===== src/rtl/load_use_if.sv =====
// load_use_if
//   Decode-stage bundle between the ID stage and the load-use scoreboard.
//   master: decode stage; drives instruction fields, hold and flush, and
//           receives stall and the per-operand hazard flags.
//   slave : scoreboard; the mirror image.
//   Signals: id_valid, opcode[6:0], rd_addr/rs1_addr/rs2_addr[REG_AW-1:0],
//            hold, flush (to scoreboard); stall, haz_rs1, haz_rs2 (from it).
interface load_use_if #(
  parameter int REG_AW = 5
);
  logic              id_valid;
  logic [6:0]        opcode;
  logic [REG_AW-1:0] rd_addr;
  logic [REG_AW-1:0] rs1_addr;
  logic [REG_AW-1:0] rs2_addr;
  logic              hold;
  logic              flush;
  logic              stall;
  logic              haz_rs1;
  logic              haz_rs2;

  modport master (
    output id_valid, opcode, rd_addr, rs1_addr, rs2_addr, hold, flush,
    input  stall, haz_rs1, haz_rs2
  );

  modport slave (
    input  id_valid, opcode, rd_addr, rs1_addr, rs2_addr, hold, flush,
    output stall, haz_rs1, haz_rs2
  );
endinterface


===== src/rtl/load_use_scoreboard.sv =====
// load_use_scoreboard
//   Load-use hazard detector for the RV32I decode stage. Every issued load
//   enters a LOAD_LATENCY-deep age pipeline (entry k = issued k+1 cycles ago);
//   decode stalls while a source register it actually reads matches a valid
//   entry. x0 never hazards. hold freezes the age pipeline, flush kills the
//   decode instruction (no stall, no issue).
// Ports
//   clk       clock, rising edge
//   rst_n     asynchronous active-low reset, clears all entries
//   bus       load_use_if.slave (decode fields in; stall/haz_rs1/haz_rs2 out)
//   stall_cnt [31:0] stall cycles outside hold, only with
//             LOAD_USE_SCOREBOARD_PERF_EN defined
// Parameters
//   REG_AW        register address width (must match the interface)
//   LOAD_LATENCY  1..4 cycles a loaded rd stays unavailable
module load_use_scoreboard #(
  parameter int REG_AW       = 5,
  parameter int LOAD_LATENCY = 1
) (
  input  logic        clk,
  input  logic        rst_n,
  load_use_if.slave   bus
`ifdef LOAD_USE_SCOREBOARD_PERF_EN
  ,
  output logic [31:0] stall_cnt
`endif
);

  localparam logic [6:0] OPC_LOAD   = 7'b0000011;
  localparam logic [6:0] OPC_OPIMM  = 7'b0010011;
  localparam logic [6:0] OPC_STORE  = 7'b0100011;
  localparam logic [6:0] OPC_OP     = 7'b0110011;
  localparam logic [6:0] OPC_BRANCH = 7'b1100011;
  localparam logic [6:0] OPC_JALR   = 7'b1100111;

  logic [LOAD_LATENCY-1:0]             ent_v;
  logic [LOAD_LATENCY-1:0][REG_AW-1:0] ent_rd;

  logic uses_rs1;
  logic uses_rs2;
  logic hit_rs1;
  logic hit_rs2;
  logic haz_rs1_w;
  logic haz_rs2_w;
  logic stall_w;
  logic issue;

  // LUI/AUIPC/JAL and anything unrecognised read no source register.
  always_comb begin
    uses_rs1 = 1'b0;
    uses_rs2 = 1'b0;
    case (bus.opcode)
      OPC_OP, OPC_STORE, OPC_BRANCH: begin
        uses_rs1 = 1'b1;
        uses_rs2 = 1'b1;
      end
      OPC_OPIMM, OPC_LOAD, OPC_JALR: uses_rs1 = 1'b1;
      default: ;
    endcase
  end

  always_comb begin
    hit_rs1 = 1'b0;
    hit_rs2 = 1'b0;
    for (int k = 0; k < LOAD_LATENCY; k++) begin
      if (ent_v[k] && (ent_rd[k] == bus.rs1_addr)) hit_rs1 = 1'b1;
      if (ent_v[k] && (ent_rd[k] == bus.rs2_addr)) hit_rs2 = 1'b1;
    end
  end

  assign haz_rs1_w = bus.id_valid & uses_rs1 & (bus.rs1_addr != '0) & hit_rs1;
  assign haz_rs2_w = bus.id_valid & uses_rs2 & (bus.rs2_addr != '0) & hit_rs2;

  // Flush dominates: a killed instruction must not hold up the front end.
  assign stall_w = (haz_rs1_w | haz_rs2_w) & ~bus.flush;

  // Loads to x0 produce nothing a consumer could wait on, so they are not tracked.
  assign issue = bus.id_valid & ~stall_w & ~bus.flush &
                 (bus.opcode == OPC_LOAD) & (bus.rd_addr != '0);

  assign bus.stall   = stall_w;
  assign bus.haz_rs1 = haz_rs1_w;
  assign bus.haz_rs2 = haz_rs2_w;

  // Age pipeline: the oldest entry falls off the top; stalled or flushed
  // cycles shift in a bubble because issue is low.
  always_ff @(posedge clk or negedge rst_n) begin
    if (!rst_n) begin
      ent_v  <= '0;
      ent_rd <= '0;
    end else if (!bus.hold) begin
      for (int k = LOAD_LATENCY - 1; k > 0; k--) begin
        ent_v[k]  <= ent_v[k-1];
        ent_rd[k] <= ent_rd[k-1];
      end
      ent_v[0]  <= issue;
      ent_rd[0] <= bus.rd_addr;
    end
  end

`ifdef LOAD_USE_SCOREBOARD_PERF_EN
  // Cycles frozen by hold are attributed to the memory wait, not to load-use.
  always_ff @(posedge clk or negedge rst_n) begin
    if (!rst_n) begin
      stall_cnt <= '0;
    end else if (stall_w && !bus.hold) begin
      stall_cnt <= stall_cnt + 32'd1;
    end
  end
`endif

endmodule


===== src/flat_wrapper.sv =====
// flat-port wrapper written by rule: the top's interface ports become plain ports
module load_use_scoreboard_flat 
#(
  parameter int REG_AW       = 5,
  parameter int LOAD_LATENCY = 1
)
  (clk, rst_n, bus_id_valid, bus_opcode, bus_rd_addr, bus_rs1_addr, bus_rs2_addr, bus_hold, bus_flush, bus_stall, bus_haz_rs1, bus_haz_rs2);
  load_use_if #(.REG_AW(REG_AW)) bus_i ();
  input  logic clk;
  input  logic rst_n;
  input wire logic [$bits(bus_i.id_valid)-1:0] bus_id_valid;
  input wire logic [$bits(bus_i.opcode)-1:0] bus_opcode;
  input wire logic [$bits(bus_i.rd_addr)-1:0] bus_rd_addr;
  input wire logic [$bits(bus_i.rs1_addr)-1:0] bus_rs1_addr;
  input wire logic [$bits(bus_i.rs2_addr)-1:0] bus_rs2_addr;
  input wire logic [$bits(bus_i.hold)-1:0] bus_hold;
  input wire logic [$bits(bus_i.flush)-1:0] bus_flush;
  output wire logic [$bits(bus_i.stall)-1:0] bus_stall;
  output wire logic [$bits(bus_i.haz_rs1)-1:0] bus_haz_rs1;
  output wire logic [$bits(bus_i.haz_rs2)-1:0] bus_haz_rs2;
  assign bus_i.id_valid = bus_id_valid;
  assign bus_i.opcode = bus_opcode;
  assign bus_i.rd_addr = bus_rd_addr;
  assign bus_i.rs1_addr = bus_rs1_addr;
  assign bus_i.rs2_addr = bus_rs2_addr;
  assign bus_i.hold = bus_hold;
  assign bus_i.flush = bus_flush;
  assign bus_stall = bus_i.stall;
  assign bus_haz_rs1 = bus_i.haz_rs1;
  assign bus_haz_rs2 = bus_i.haz_rs2;
  load_use_scoreboard #(.REG_AW(REG_AW), .LOAD_LATENCY(LOAD_LATENCY)) u_core (.clk(clk), .rst_n(rst_n), .bus(bus_i));
endmodule

===== config.mk =====
export PLATFORM = ihp-sg13g2
export DESIGN_NAME = load_use_scoreboard_flat
export DESIGN_NICKNAME = d
export VERILOG_FILES = /design/src/rtl/load_use_if.sv /design/src/rtl/load_use_scoreboard.sv /design/src/flat_wrapper.sv
export SDC_FILE = /design/constraint.sdc
export NUM_CORES = 1
export LEC_CHECK = 0
export BUFFER_PORTS_ARGS = -buffer_cell sg13g2_buf_2
export CAP_MARGIN = 20
export CORE_AREA = 17 17 80 83
export CTS_CLUSTER_SIZE = 4
export DETAILED_ROUTE_END_ITERATION = 12
export DIE_AREA = 0 0 97 100
export GPL_ROUTABILITY_DRIVEN = 0
export GPL_TIMING_DRIVEN = 0
export PLACE_DENSITY = 0.46
export SYNTH_ARGS = -nofsm -noshare
export SYNTH_HDL_FRONTEND = slang
export SYNTH_SLANG_ARGS = --single-unit

===== constraint.sdc =====
create_clock -name clk -period 0.85 [get_ports clk]
set_input_delay 0 -clock clk [delete_from_list [all_inputs] [get_ports clk]]
set_output_delay 0 -clock clk [all_outputs]
set_load 0.01 [all_outputs]

# == Yosys cells after proc, flatten, opt, wreduce, memory -nomap -nowiden ==
# Cells that the tools add are included.
# W data, S select, Z words.
# classes
add_sub_neg,0
mul,0
div,0
order_cmp,0
n_eq_ne,8
shift,0
n_mux,4
n_bitwise,14
n_reduce_logical,7
# ops
operator,n
$reduce_bool A5 Y1,3
$eq A7 B6 Y1 const B,2
$eq A7 B7 Y1 const B,2
$and A1 B1 Y1,11
$eq A5 B5 Y1,2
$eq A7 B2 Y1 const B,1
$eq A7 B5 Y1 const B,1
$reduce_or A6 Y1,1
$mux W1,4
$reduce_or A3 Y1,1
$logic_and A1 B1 Y1,2
$not A1 Y1,2
$or A1 B1 Y1,1
# word_totals
regBits,6
latchBits,0
mem_bits_rw,0
romBits,0
in_bits,27
output_inout_bits,3
elab_cells,35
memories,0

# == Logic depth before layout (Yosys ltp) ==
# Gate-level depths: netlist of run 1.
# depth
word_depth,13
ltp_mapped,5

# == Worst setup path after synthesis of run 1 ==
# No wires, ideal clock.
# synth_path
kind,reg-to-reg
startpoint,register u_core.ent_rd[3] (netlist name)
endpoint,register u_core.ent_v
setup_ps,125
t_arrival_ps,685
required_time_ps,725
setup_slack_ps,40
stages_incl_launch_ff,6
path_cell_list,dfrbpq_1 xor2_1 nor4_2 nand4_1 inv_2 a22oi_1
# synth_between
elab_chain_len,11
elab_cells_between_ends,15
# synth_rtl
item,line,source
"start, declared",load_use_scoreboard.sv:37,logic [LOAD_LATENCY-1:0][REG_AW-1:0] ent_rd;
"start signal, assigned by index",load_use_scoreboard.sv:94,ent_rd[k] <= ent_rd[k-1];
$eq A5 B5 Y1,load_use_scoreboard.sv:66,if (ent_v[k] && (ent_rd[k] == bus.rs1_addr)) hit_rs1 = 1'b1;
$logic_and A1 B1 Y1,load_use_scoreboard.sv:66,
$mux W1,load_use_scoreboard.sv:66,
$and A1 B1 Y1,load_use_scoreboard.sv:71,assign haz_rs1_w = bus.id_valid & uses_rs1 & (bus.rs1_addr != '0) & hit_rs1;
net bus_haz_rs1,flat_wrapper.sv:19,output wire logic [$bits(bus_i.haz_rs1)-1:0] bus_haz_rs1;
$or A1 B1 Y1,load_use_scoreboard.sv:75,assign stall_w = (haz_rs1_w | haz_rs2_w) & ~bus.flush;
$and A1 B1 Y1,load_use_scoreboard.sv:75,
$not A1 Y1,load_use_scoreboard.sv:78,assign issue = bus.id_valid & ~stall_w & ~bus.flush &
$and A1 B1 Y1 (3 in a row),load_use_scoreboard.sv:78,
$and A1 B1 Y1,load_use_scoreboard.sv:79,(bus.opcode == OPC_LOAD) & (bus.rd_addr != '0);
"end signal, assigned by index",load_use_scoreboard.sv:93,ent_v[k] <= ent_v[k-1];
"end, declared",load_use_scoreboard.sv:36,logic [LOAD_LATENCY-1:0] ent_v;
# The timed path passes the listed nets, and every way through them passes these cells.
# A chain may end at the register's enable or synchronous reset.

# == Worst setup path after layout of run 1 ==
# layout_path
startpoint,register u_core.ent_rd[1] (netlist name)
endpoint,output port bus_haz_rs1
# layout_between
elab_chain_len,4
# layout_rtl
item,line
$eq A5 B5 Y1,load_use_scoreboard.sv:66
$logic_and A1 B1 Y1,load_use_scoreboard.sv:66
$mux W1,load_use_scoreboard.sv:66
$and A1 B1 Y1,load_use_scoreboard.sv:71
"end, declared",flat_wrapper.sv:19
# No other way between the ends.

==> results of run 1 <==
## final cells by class
class / instances / share of cell area, %
flip-flops and latches: 6 / 24.45
plain buffers: 1 / 0.7321
multi-input cells: 48 / 47.14
inverters: 3 / 1.464
clock buffers: 3 / 2.196
repair buffers: 32 / 24.01
## worst max-delay path by stage
stage	to	slack (ns)	depth (start not counted)
global placement	u_core.ent_v	-0.03	5
global route	bus_haz_rs1	-0.16	6
CTS	bus_haz_rs1	-0.1	6
floorplan	u_core.ent_v	0.04	5
detailed placement	u_core.ent_v	-0.04	5
finish	bus_haz_rs1	-0.06	6
## per-stage QoR
stage | util, % | instance area, um2
after floorplan | - | 883.6
after global placement | 30.14 | 1138
after detailed placement | 30.14 | 1138
after CTS | 32.40 | 1223
after global routing | 32.84 | 1239
final | 32.84 | 1239
## layout by cell type (no fill, tap or decap), drive strengths merged
cell type	instances
nor4	7
and4	3
nor2b	3
xor2	7
nand2b	4
inv	3
buf	36
nand2	3
or2	1
a22oi	1
nand3b	1
a21oi	2
mux2	5
nor2	3
o21ai	2
nand4	3
dfrbpq	6
and2	1
nor3	2
## power by group through the flow
stage	Clock [mW]	Sequential [mW]	Combinational, mW
6_report	0.130	0.426	0.148
4_1_cts	0.133	0.426	0.143
2_1_floorplan	0	0.418	0.0769
3_3_place_gp	0	0.425	0.136
3_5_place_dp	0	0.425	0.137
5_1_grt	0.149	0.430	0.166
## cell usage after synthesis (all sizes together)
master	n	share of area, %
o21ai	2	2.1
nor2	3	2.9
a21oi	2	2.1
inv	3	2.1
nand3b	1	1.4
or2	1	1.0
buf	1	1.0
a22oi	1	1.2
mux2	5	10
and2	1	1.0
and4	3	4.9
nand2b	4	4.1
dfrbpq	6	33
nor2b	3	3.1
nor3	2	2.1
nor4	7	9.9
nand4	3	3.7
xor2	7	11
nand2	3	2.5
## kinds of logic after synthesis
group / Yosys count
multiplexers: 5
flip-flops: 6
XOR/XNOR: 7
buffers and inverters: 4
AO/OA/AOI/OAI: 5
AND/OR/NAND/NOR: 31
## sequential cells by signal, indices dropped and copies added, names as in the netlist
register and cells:
u_core.ent_v 1, u_core.ent_rd 5
## metal layers
metal   GRT usage, %  up-vias  share of wire, %
Metal1             -      286                 -
Metal2         9.004      206                54
Metal3         5.735        0                46
Metal4             0        0                 0
Metal5             0        -                 0
## repair_timing
action                                  in CTS  in global routing
setup buffers                                3                  1
resized for setup                            7                  2
endpoints found under the setup margin       4                  4
pin swaps                                    3                  5
==> impl_metrics.csv, run 1 <==
group,metric,value,unit
finish,final_layout_size_suffix_gt1_share,46.24,%
sta,final.min_clock_period,0.9141,ns
setup_path,critical-path-slowest-cell,"sg13g2_dfrbpq_2",
yosys,synth_comb_area_leader,"simple AND/OR/NAND/NOR gates",
die,die-height,100,um
clock_network,clock_tree.htree_level_count,1,
yosys,post_synth_inst_count,58,
finish,final_cells,93,
detailed_routing,number_of_vias_per_cell_after_detailed_routing,5.290,
clock_network,hold_buffer_count_at_cts,0,
power_and_ir_drop,clockPowerShare,18.5,%
finish,n_antenna_cell,0,
global_routing,track_usage,3.566,%
global_routing,first_global_vias,570,
setup_path,worstPathCellList,"xor2_1, nor4_2, nand4_1, buf_1, inv_2, buf_8",
die,io_pins,30,
sta,worst_slew_margin_rel,93.73,%
power_and_ir_drop,power.density,568.5,mW/mm2
global_routing,grt_max_degree,9,
yosys,ys_warn_count,1,
global_routing,gr-total-overflow,0,
die,tap-cell-count,0,
detailed_routing,drcViolationCount,0,
finish,layout.filler_cells,261,
placed_design,dp.cells,86,
sta,setup_total_negative_slack,-0.1916,ns
setup_path,path_buf_inv,3,
power_and_ir_drop,swShare,19.82,%
clock_network,clk-insertion-delay-late,0.14,ns
power_and_ir_drop,vdd_ir_drop_max,2.450,mV
finish,area.sequential,303.0,um2
clock_network,tritoncts,"built",
yosys,synth_area,883.6,um2
setup_path,worst-r2r-cell-count,6,
setup_path,crit_path_max_incr_delay,0.20,ns
detailed_routing,num_vias,492,
detailed_routing,post_drt_wl_per_cell,24.54,um
clock_network,cts.sink_count,6,
placed_design,pre_cts_worst_setup_slack,-0.03539,ns
setup_path,timing.critical_path.from_type,"register",
placed_design,port_buffers,28,
setup_path,timing.critical_path.from,"u_core.ent_rd[1]",
clock_network,clock-root-buffer,"sg13g2_buf_2",
sta,number_of_max_fanout_violations_in_the_final_report,0,
placed_design,place_hpwl,2009,um
setup_path,critPathCaptureType,"output pin",
die,start_util,23.41,%
setup_path,timing.rr.start,"u_core.ent_rd[1]",
yosys,post_synth_xor_area_fraction,11.50,%
sta,fin_skew,0.0008939,ns
finish,finish.net_count,122,
global_routing,first_pass_grt_wire_length,3585,um
yosys,yosys_register_bits,6,
run,maxCapViolCount,0,
detailed_routing,route.layer.metal2.wl,1239,um
sta,fin_crit_sh,107.5,%
run_status,status,"finished, violations left",
yosys,synth.avg_cell_area,15.23,um2
setup_path,critical_path_arrival,0.91,ns
sta,report.final.setup_viol,4,
power_and_ir_drop,comb_power_share,21.0,%
power_and_ir_drop,leakage,163.3,nW
sta,timing_max_transition_violations_final,0,
sta,grt_setup_unrepaired,"true",
sta,post-route-worst-setup-slack,-0.06406,ns
finish,growth_of_design_area_from_synthesis_to_finish,40.25,%
setup_path,r2r-end,"u_core.ent_v",
sta,count_of_final_hold_check_violations,0,
setup_path,critPathTopFamily,"simple AND/OR/NAND/NOR gates",
yosys,synth_mux_area_share,10.27,%
yosys,area_fraction_in_and_or_nand_and_nor_cells_after_synthesis,36.55,%
min_path,min_from,"bus_rd_addr[2]",
detailed_routing,drt_iter0_markers,17,
sta,hold_ws,0.05095,ns
sta,achievable-frequency,1094,MHz
setup_path,critical_path_peak_fanout,4,
detailed_routing,detailedRoute.firstPassIterationCount,4,
power_and_ir_drop,p_sw,139.6,uW
setup_path,cp.required,0.85,ns
die,die_width,97,um
clock_network,numCtsBuffers,3,
finish,multi_input_area,584.2,um2
power_and_ir_drop,report.power.total,704.5,uW
setup_path,regToRegSetupSlack,-0.02,ns
detailed_routing,number_of_antenna_violating_nets_in_the_routed_design,0,
die,core-area,0.003774,mm2
yosys,postSynthNetCount,85,
yosys,synthDistinctLibCells,22,
detailed_routing,wire_length_on_metal4,0,um
yosys,yosysSeqAreaShare,33.27,%
sta,timing_worst_slew_pin_value,0.1572,ns
min_path,hold-path-endpoint,"u_core.ent_rd[2]",
clock_network,max_clock_buf_depth,2,
die,fp.dieArea,0.009700,mm2
die,rows,16,
min_path,hp-class,"in -> reg",
global_routing,grt_antenna_before_repair,0,
setup_path,critPathKind,"reg -> out",
yosys,synth_compound_area_share,5.335,%
detailed_routing,wl_metal3,1043,um
min_path,worstHoldPathCells,2,
clock_network,clk_pin_slew,0.04,ns
power_and_ir_drop,seqPwrFrac,60.5,%
detailed_routing,wire_length_after_detailed_routing,2282,um
run_status,failed_checks,"negative setup slack",
power_and_ir_drop,intPower,564.7,uW
(Power assumes the default switching activity.)
==> run 2: changes to the inputs <==
--- a/config.mk
+++ b/config.mk
@@ -5,15 +5,18 @@
 export SDC_FILE = /design/constraint.sdc
 export NUM_CORES = 1
 export LEC_CHECK = 0
+export ABC_CLOCK_PERIOD_IN_PS = 850
 export BUFFER_PORTS_ARGS = -buffer_cell sg13g2_buf_2
 export CAP_MARGIN = 20
+export CELL_PAD_IN_SITES_DETAIL_PLACEMENT = 1
+export CELL_PAD_IN_SITES_GLOBAL_PLACEMENT = 2
 export CORE_AREA = 17 17 80 83
 export CTS_CLUSTER_SIZE = 4
 export DETAILED_ROUTE_END_ITERATION = 12
 export DIE_AREA = 0 0 97 100
 export GPL_ROUTABILITY_DRIVEN = 0
 export GPL_TIMING_DRIVEN = 0
-export PLACE_DENSITY = 0.46
+export PLACE_DENSITY = 0.72
 export SYNTH_ARGS = -nofsm -noshare
 export SYNTH_HDL_FRONTEND = slang
 export SYNTH_SLANG_ARGS = --single-unit
==> run 2 against run 1 <==
Effect of this change: the run still ends with negative setup slack unresolved; cell count rose by 2.2%; combinational power rose by 4%; clock skew rose by 0.0021 ns; via count rose by 1.4%; global-route usage rose by 0.20 points; sequential power barely moved; critical path depth did not move; critical path type unchanged.
==> impl_metrics.csv, run 2 (synthesis results as in run 1) <==
group,metric,value,unit
sta,worst_slew_margin_rel,93.80,%
power_and_ir_drop,vdd_ir_drop_max,4.610,mV
sta,number_of_max_fanout_violations_in_the_final_report,0,
global_routing,first_pass_grt_wire_length,3837,um
finish,final_layout_size_suffix_gt1_share,47.37,%
setup_path,cp.required,0.85,ns
clock_network,cts.sink_count,6,
finish,n_antenna_cell,0,
clock_network,numCtsBuffers,3,
power_and_ir_drop,leakage,154.0,nW
die,core-area,0.003774,mm2
min_path,hp-class,"in -> reg",
detailed_routing,drcViolationCount,0,
die,die-height,100,um
setup_path,worst-r2r-cell-count,6,
setup_path,worstPathCellList,"xor2_1, nor4_2, nand4_1, buf_1, inv_2, buf_2",
sta,post-route-worst-setup-slack,-0.1073,ns
detailed_routing,post_drt_wl_per_cell,25.05,um
clock_network,clock-root-buffer,"sg13g2_buf_2",
placed_design,place_hpwl,2063,um
clock_network,clock_tree.htree_level_count,1,
sta,final.min_clock_period,0.9573,ns
setup_path,critical-path-slowest-cell,"sg13g2_dfrbpq_2",
sta,report.final.setup_viol,4,
finish,largestRegisters,"u_core.ent_rd x5, u_core.ent_v x1",
setup_path,timing.rr.start,"u_core.ent_rd[3]",
finish,postLayoutCellArea,0.001257,mm2
die,die_width,97,um
min_path,worstHoldPathCells,2,
die,fp.dieArea,0.009700,mm2
detailed_routing,drt_iter0_markers,18,
sta,achievable-frequency,1045,MHz
finish,growth_of_design_area_from_synthesis_to_finish,42.30,%
setup_path,critical_path_peak_fanout,3,
finish,mostFrequentLayoutCell,"sg13g2_buf_2",
die,start_util,23.41,%
placed_design,port_buffers,28,
global_routing,grt_util_metal2,11.08,%
detailed_routing,num_vias,499,
sta,timing_worst_slew_pin_value,0.1554,ns
setup_path,timing.critical_path.from_type,"register",
power_and_ir_drop,power.density,562.6,mW/mm2
detailed_routing,detailedRoute.firstPassIterationCount,4,
sta,fin_crit_sh,112.6,%
sta,grt_setup_unrepaired,"true",
global_routing,globalRoutemetal3Util,4.937,%
finish,final_cell_mix,"sg13g2_buf_2 (32), sg13g2_xor2_1 (7), sg13g2_buf_1 (6), sg13g2_mux2_1 (5), sg13g2_dfrbpq_2 (5)",
global_routing,gr-total-overflow,0,
global_routing,track_usage,3.766,%
sta,hold_ws,0.05255,ns
die,io_pins,30,
die,tap-cell-count,0,
detailed_routing,number_of_vias_per_cell_after_detailed_routing,5.253,
placed_design,pre_cts_worst_setup_slack,-0.05101,ns
setup_path,regToRegSetupSlack,-0.07,ns
die,rows,16,
global_routing,globalRoute.busiestLayer,"Metal2",
placed_design,dpl_cell_area,0.001138,mm2
finish,max_reg_flops,5,
detailed_routing,wire_length_after_detailed_routing,2380,um
clock_network,clk_pin_slew,0.04,ns
setup_path,r2r-end,"u_core.ent_v",
sta,fin_skew,0.003015,ns
finish,top_register,"u_core.ent_rd",
setup_path,critPathKind,"reg -> out",
setup_path,crit_path_max_incr_delay,0.20,ns
sta,timing_max_transition_violations_final,0,
finish,finish.net_count,124,
finish,fin_util,33.32,%
run_status,failed_checks,"negative setup slack",
setup_path,critPathCaptureType,"output pin",
min_path,hold-path-endpoint,"u_core.ent_rd[3]",
run_status,status,"finished, violations left",
clock_network,tritoncts,"built",
min_path,min_from,"bus_rd_addr[3]",
clock_network,clk-insertion-delay-late,0.14,ns
clock_network,max_clock_buf_depth,2,
global_routing,grt_antenna_before_repair,0,
global_routing,first_global_vias,593,
global_routing,grt_max_degree,9,
detailed_routing,number_of_antenna_violating_nets_in_the_routed_design,0,
sta,count_of_final_hold_check_violations,0,
global_routing,metal4_routing_resource_usage_after_global_routing,0,%
run,maxCapViolCount,0,
setup_path,critical_path_arrival,0.96,ns
run 2: cell types whose count changed in the layout (fill, tap and decap cells not counted):
cell	before	now
sg13g2_buf_1	4	6
sg13g2_buf_2	31	32
sg13g2_nor4_1	5	4
sg13g2_nor4_2	2	3
sg13g2_nor3_2	1	2
sg13g2_nor3_1	1	0
sg13g2_buf_8	1	0
run 2: how the worst max path moves through the flow:
stage	cells after the start	endpoint	slack, ns	start
floorplan	5	u_core.ent_v	0.04	u_core.ent_rd[3]
global placement	5	u_core.ent_v	-0.03	u_core.ent_rd[2]
detailed placement	5	u_core.ent_v	-0.05	u_core.ent_rd[2]
CTS	6	bus_haz_rs1	-0.12	u_core.ent_rd[1]
global route	6	bus_haz_rs1	-0.20	u_core.ent_rd[3]
finish	6	bus_haz_rs1	-0.11	u_core.ent_rd[3]
run 2: cell type report:
class                           instances  area [um2]
Buffer                                  1       9.072
Clock buffer                            3       27.22
Fill cell                             289        2517
Inverter                                3       18.14
Multi-Input combinational cell         48       602.4
Sequential cell                         6       303.0
Timing Repair Buffer                   34       297.6
run 2: metrics by stage:
step / cells / TNS, ns / total power, mW
finish: 95 / -0.3509 / 0.7074
global route: 95 / -0.6808 / 0.7446
CTS: 92 / -0.3452 / 0.7032
detailed placement: 86 / -0.06616 / 0.5638
global placement: 86 / -0.02524 / 0.5602
floorplan: 58 / 0 / 0.4952
run 2: what timing repair did:
item	4_1_cts	5_1_grt
hold buffers	0	0
cloned	0	0
pin swaps	6	6
endpoints found under the setup margin	4	4
setup buffers	3	3
endpoints found under the hold margin	0	0
resized for setup	7	3
run 2: per-layer routing:
layer / vias to the layer above / wire length (um)
Metal5: - / 0
Metal4: 0 / 0
Metal2: 209 / 1531
Metal3: 0 / 849
Metal1: 290 / -
run 2: where the power goes:
| group | switching (mW) | internal [mW] |
|---|---|---|
| registers | 0.0167 | 0.410 |
| clock network | 0.0577 | 0.0691 |
| logic | 0.0668 | 0.0870 |
run 2: worst max-delay path, delay by kind of cell (launching register included):
kind | cells | cell delay, ns
AND/OR/NAND/NOR | 2 | 0.29
buffers and inverters | 3 | 0.22
flip-flops | 1 | 0.20
XOR/XNOR | 1 | 0.11
==> run 3: changes to the inputs <==
--- a/config.mk
+++ b/config.mk
@@ -5,7 +5,7 @@
 export SDC_FILE = /design/constraint.sdc
 export NUM_CORES = 1
 export LEC_CHECK = 0
-export ABC_CLOCK_PERIOD_IN_PS = 850
+export ABC_CLOCK_PERIOD_IN_PS = 1100
 export BUFFER_PORTS_ARGS = -buffer_cell sg13g2_buf_2
 export CAP_MARGIN = 20
 export CELL_PAD_IN_SITES_DETAIL_PLACEMENT = 1
@@ -16,7 +16,7 @@
 export DIE_AREA = 0 0 97 100
 export GPL_ROUTABILITY_DRIVEN = 0
 export GPL_TIMING_DRIVEN = 0
-export PLACE_DENSITY = 0.72
+export PLACE_DENSITY = 0.69
 export SYNTH_ARGS = -nofsm -noshare
 export SYNTH_HDL_FRONTEND = slang
 export SYNTH_SLANG_ARGS = --single-unit
==> constraint.sdc (replaced) <==
create_clock -name clk -period 1.1 [get_ports clk]
set_input_delay 0 -clock clk [delete_from_list [all_inputs] [get_ports clk]]
set_output_delay 0 -clock clk [all_outputs]
set_load 0.01 [all_outputs]
==> run 3 against run 2 <==
Effect of this change: the run now ends clean; design area decreased by 6.6%; setup slack improved by 0.22 ns; clock skew about the same; clock-buffer cell count unchanged; critical path type unchanged.
==> impl_metrics.csv, run 3 (synthesis results as in run 1) <==
group,metric,value,unit
clock_network,clock_tree.htree_level_count,1,
finish,max_reg_flops,5,
sta,grt_setup_unrepaired,"false",
power_and_ir_drop,leakage,158.7,nW
setup_path,critical_path_peak_fanout,3,
placed_design,port_buffers,28,
detailed_routing,number_of_vias_per_cell_after_detailed_routing,5.489,
detailed_routing,route.layer.metal2.wl,1169,um
clock_network,cts.sink_count,6,
setup_path,timing.critical_path.from,"u_core.ent_v",
finish,mostFrequentLayoutCell,"sg13g2_buf_2",
sta,worst_slew_margin_rel,94.01,%
run_status,status,"finished clean",
placed_design,dpl_cell_area,0.001138,mm2
finish,top_register,"u_core.ent_rd",
die,fp.dieArea,0.009700,mm2
clock_network,clk-insertion-delay-late,0.14,ns
setup_path,r2r-end,"u_core.ent_v",
detailed_routing,wire_length_on_metal4,0,um
detailed_routing,post_drt_wl_per_cell,24.96,um
sta,achievable-frequency,1015,MHz
finish,growth_of_design_area_from_synthesis_to_finish,32.85,%
sta,final.min_clock_period,0.9853,ns
sta,setup_total_negative_slack,0,ns
global_routing,grt_antenna_before_repair,0,
power_and_ir_drop,power.density,454.3,mW/mm2
setup_path,critical_path_arrival,0.99,ns
detailed_routing,detailedRoute.firstPassIterationCount,4,
finish,final_layout_size_suffix_gt1_share,40.00,%
setup_path,worst-r2r-cell-count,6,
sta,number_of_max_fanout_violations_in_the_final_report,0,
die,core-area,0.003774,mm2
placed_design,pre_cts_worst_setup_slack,0.2209,ns
setup_path,cp.required,1.10,ns
placed_design,place_hpwl,1983,um
sta,fin_skew,0.002587,ns
finish,postLayoutCellArea,0.001174,mm2
finish,final_cell_mix,"sg13g2_buf_2 (32), sg13g2_xor2_1 (7), sg13g2_nor4_1 (6), sg13g2_mux2_1 (5), sg13g2_dfrbpq_1 (5)",
sta,post-route-worst-setup-slack,0.1147,ns
detailed_routing,number_of_antenna_violating_nets_in_the_routed_design,0,
finish,n_antenna_cell,0,
finish,layout.filler_cells,293,
clock_network,clk_pin_slew,0.04,ns
finish,multi_input_area,562.5,um2
die,die-height,100,um
setup_path,critPathCaptureType,"output pin",
setup_path,timing.critical_path.from_type,"register",
die,rows,16,
detailed_routing,drt_iter0_markers,23,
run,maxCapViolCount,0,
finish,finish.net_count,119,
sta,report.final.setup_viol,0,
clock_network,clock-root-buffer,"sg13g2_buf_2",
die,tap-cell-count,0,
clock_network,numCtsBuffers,3,
detailed_routing,wl_metal3,1076,um
setup_path,timing.rr.start,"u_core.ent_rd[3]",
setup_path,critPathKind,"reg -> out",
die,die_width,97,um
min_path,hp-class,"in -> reg",
sta,count_of_final_hold_check_violations,0,
detailed_routing,drcViolationCount,0,
finish,fin_util,31.11,%
global_routing,track_usage,3.354,%
die,io_pins,30,
power_and_ir_drop,report.power.total,533.3,uW
clock_network,max_clock_buf_depth,2,
global_routing,gr-total-overflow,0,
sta,timing_max_transition_violations_final,0,
global_routing,first_pass_grt_wire_length,3391,um
setup_path,worst_setup_path_endpoint,"bus_stall",
clock_network,hold_buffer_count_at_cts,0,
power_and_ir_drop,vdd_ir_drop_max,2.473,mV
die,start_util,23.41,%
detailed_routing,wire_length_after_detailed_routing,2246,um
global_routing,grt_max_degree,9,
finish,largestRegisters,"u_core.ent_rd x5, u_core.ent_v x1",
clock_network,tritoncts,"built",
sta,timing_worst_slew_pin_value,0.1503,ns
detailed_routing,num_vias,494,
setup_path,regToRegSetupSlack,0.17,ns
finish,area.sequential,295.7,um2
sta,fin_crit_sh,89.57,%
global_routing,first_global_vias,544,
[run 3: changes by cell type in the layout (fill, tap and decap cells not counted), sizes merged]
cell,previous run,this run
buf,38,33
[run 3: area by class of cell]
| type | instances | area share (%) |
|---|---|---|
| plain buffers | 1 | 0.7728 |
| multi-input cells | 48 | 47.91 |
| flip-flops and latches | 6 | 25.19 |
| repair buffers | 29 | 22.26 |
| clock buffers | 3 | 2.318 |
| inverters | 3 | 1.546 |
[run 3: report_power, final]
group          total (mW)  internal (mW)  switching, mW
clock network       0.100         0.0534         0.0467
registers           0.326          0.312         0.0140
logic               0.107         0.0630         0.0441
total               0.533          0.428          0.105
[run 3: through the flow]
stage / std cells / hold WS, ns
finish: 90 / 0.05044
global route: 90 / 0.04494
CTS: 89 / 0.04822
detailed placement: 86 / 0.1822
global placement: 86 / 0.1767
floorplan: 58 / 0.03526
[run 3: per-layer routing]
layer / vias up / global-route usage (%) / share of wire (%)
Metal5: - / 0 / 0
Metal4: 0 / 0 / 0
Metal3: 0 / 5.507 / 48
Metal2: 213 / 8.311 / 52
Metal1: 281 / - / -
[run 3: how the worst min path moves through the flow]
stage          slack, ns                to           start  cells past startpoint
2_1_floorplan       0.04         bus_stall       bus_flush                      1
3_3_place_gp        0.18         bus_stall       bus_flush                      3
3_5_place_dp        0.18         bus_stall       bus_flush                      3
4_1_cts             0.05  u_core.ent_rd[2]  bus_rd_addr[2]                      2
5_1_grt             0.04  u_core.ent_rd[2]  bus_rd_addr[2]                      2
6_report            0.05  u_core.ent_rd[2]  bus_rd_addr[2]                      2
[run 3: repair_timing]
action | in CTS | in global routing
setup buffers | 0 | 1
resized for setup | 0 | 1
endpoints found under the setup margin | 0 | 1
[run 3: worst max-delay path, cell delays in order, from the launching register on]
cell and delay, ns:
sg13g2_dfrbpq_1 0.20, sg13g2_nand2_1 0.10, sg13g2_nor4_1 0.17, sg13g2_nand4_1 0.17
sg13g2_a21oi_1 0.11, sg13g2_buf_2 0.10
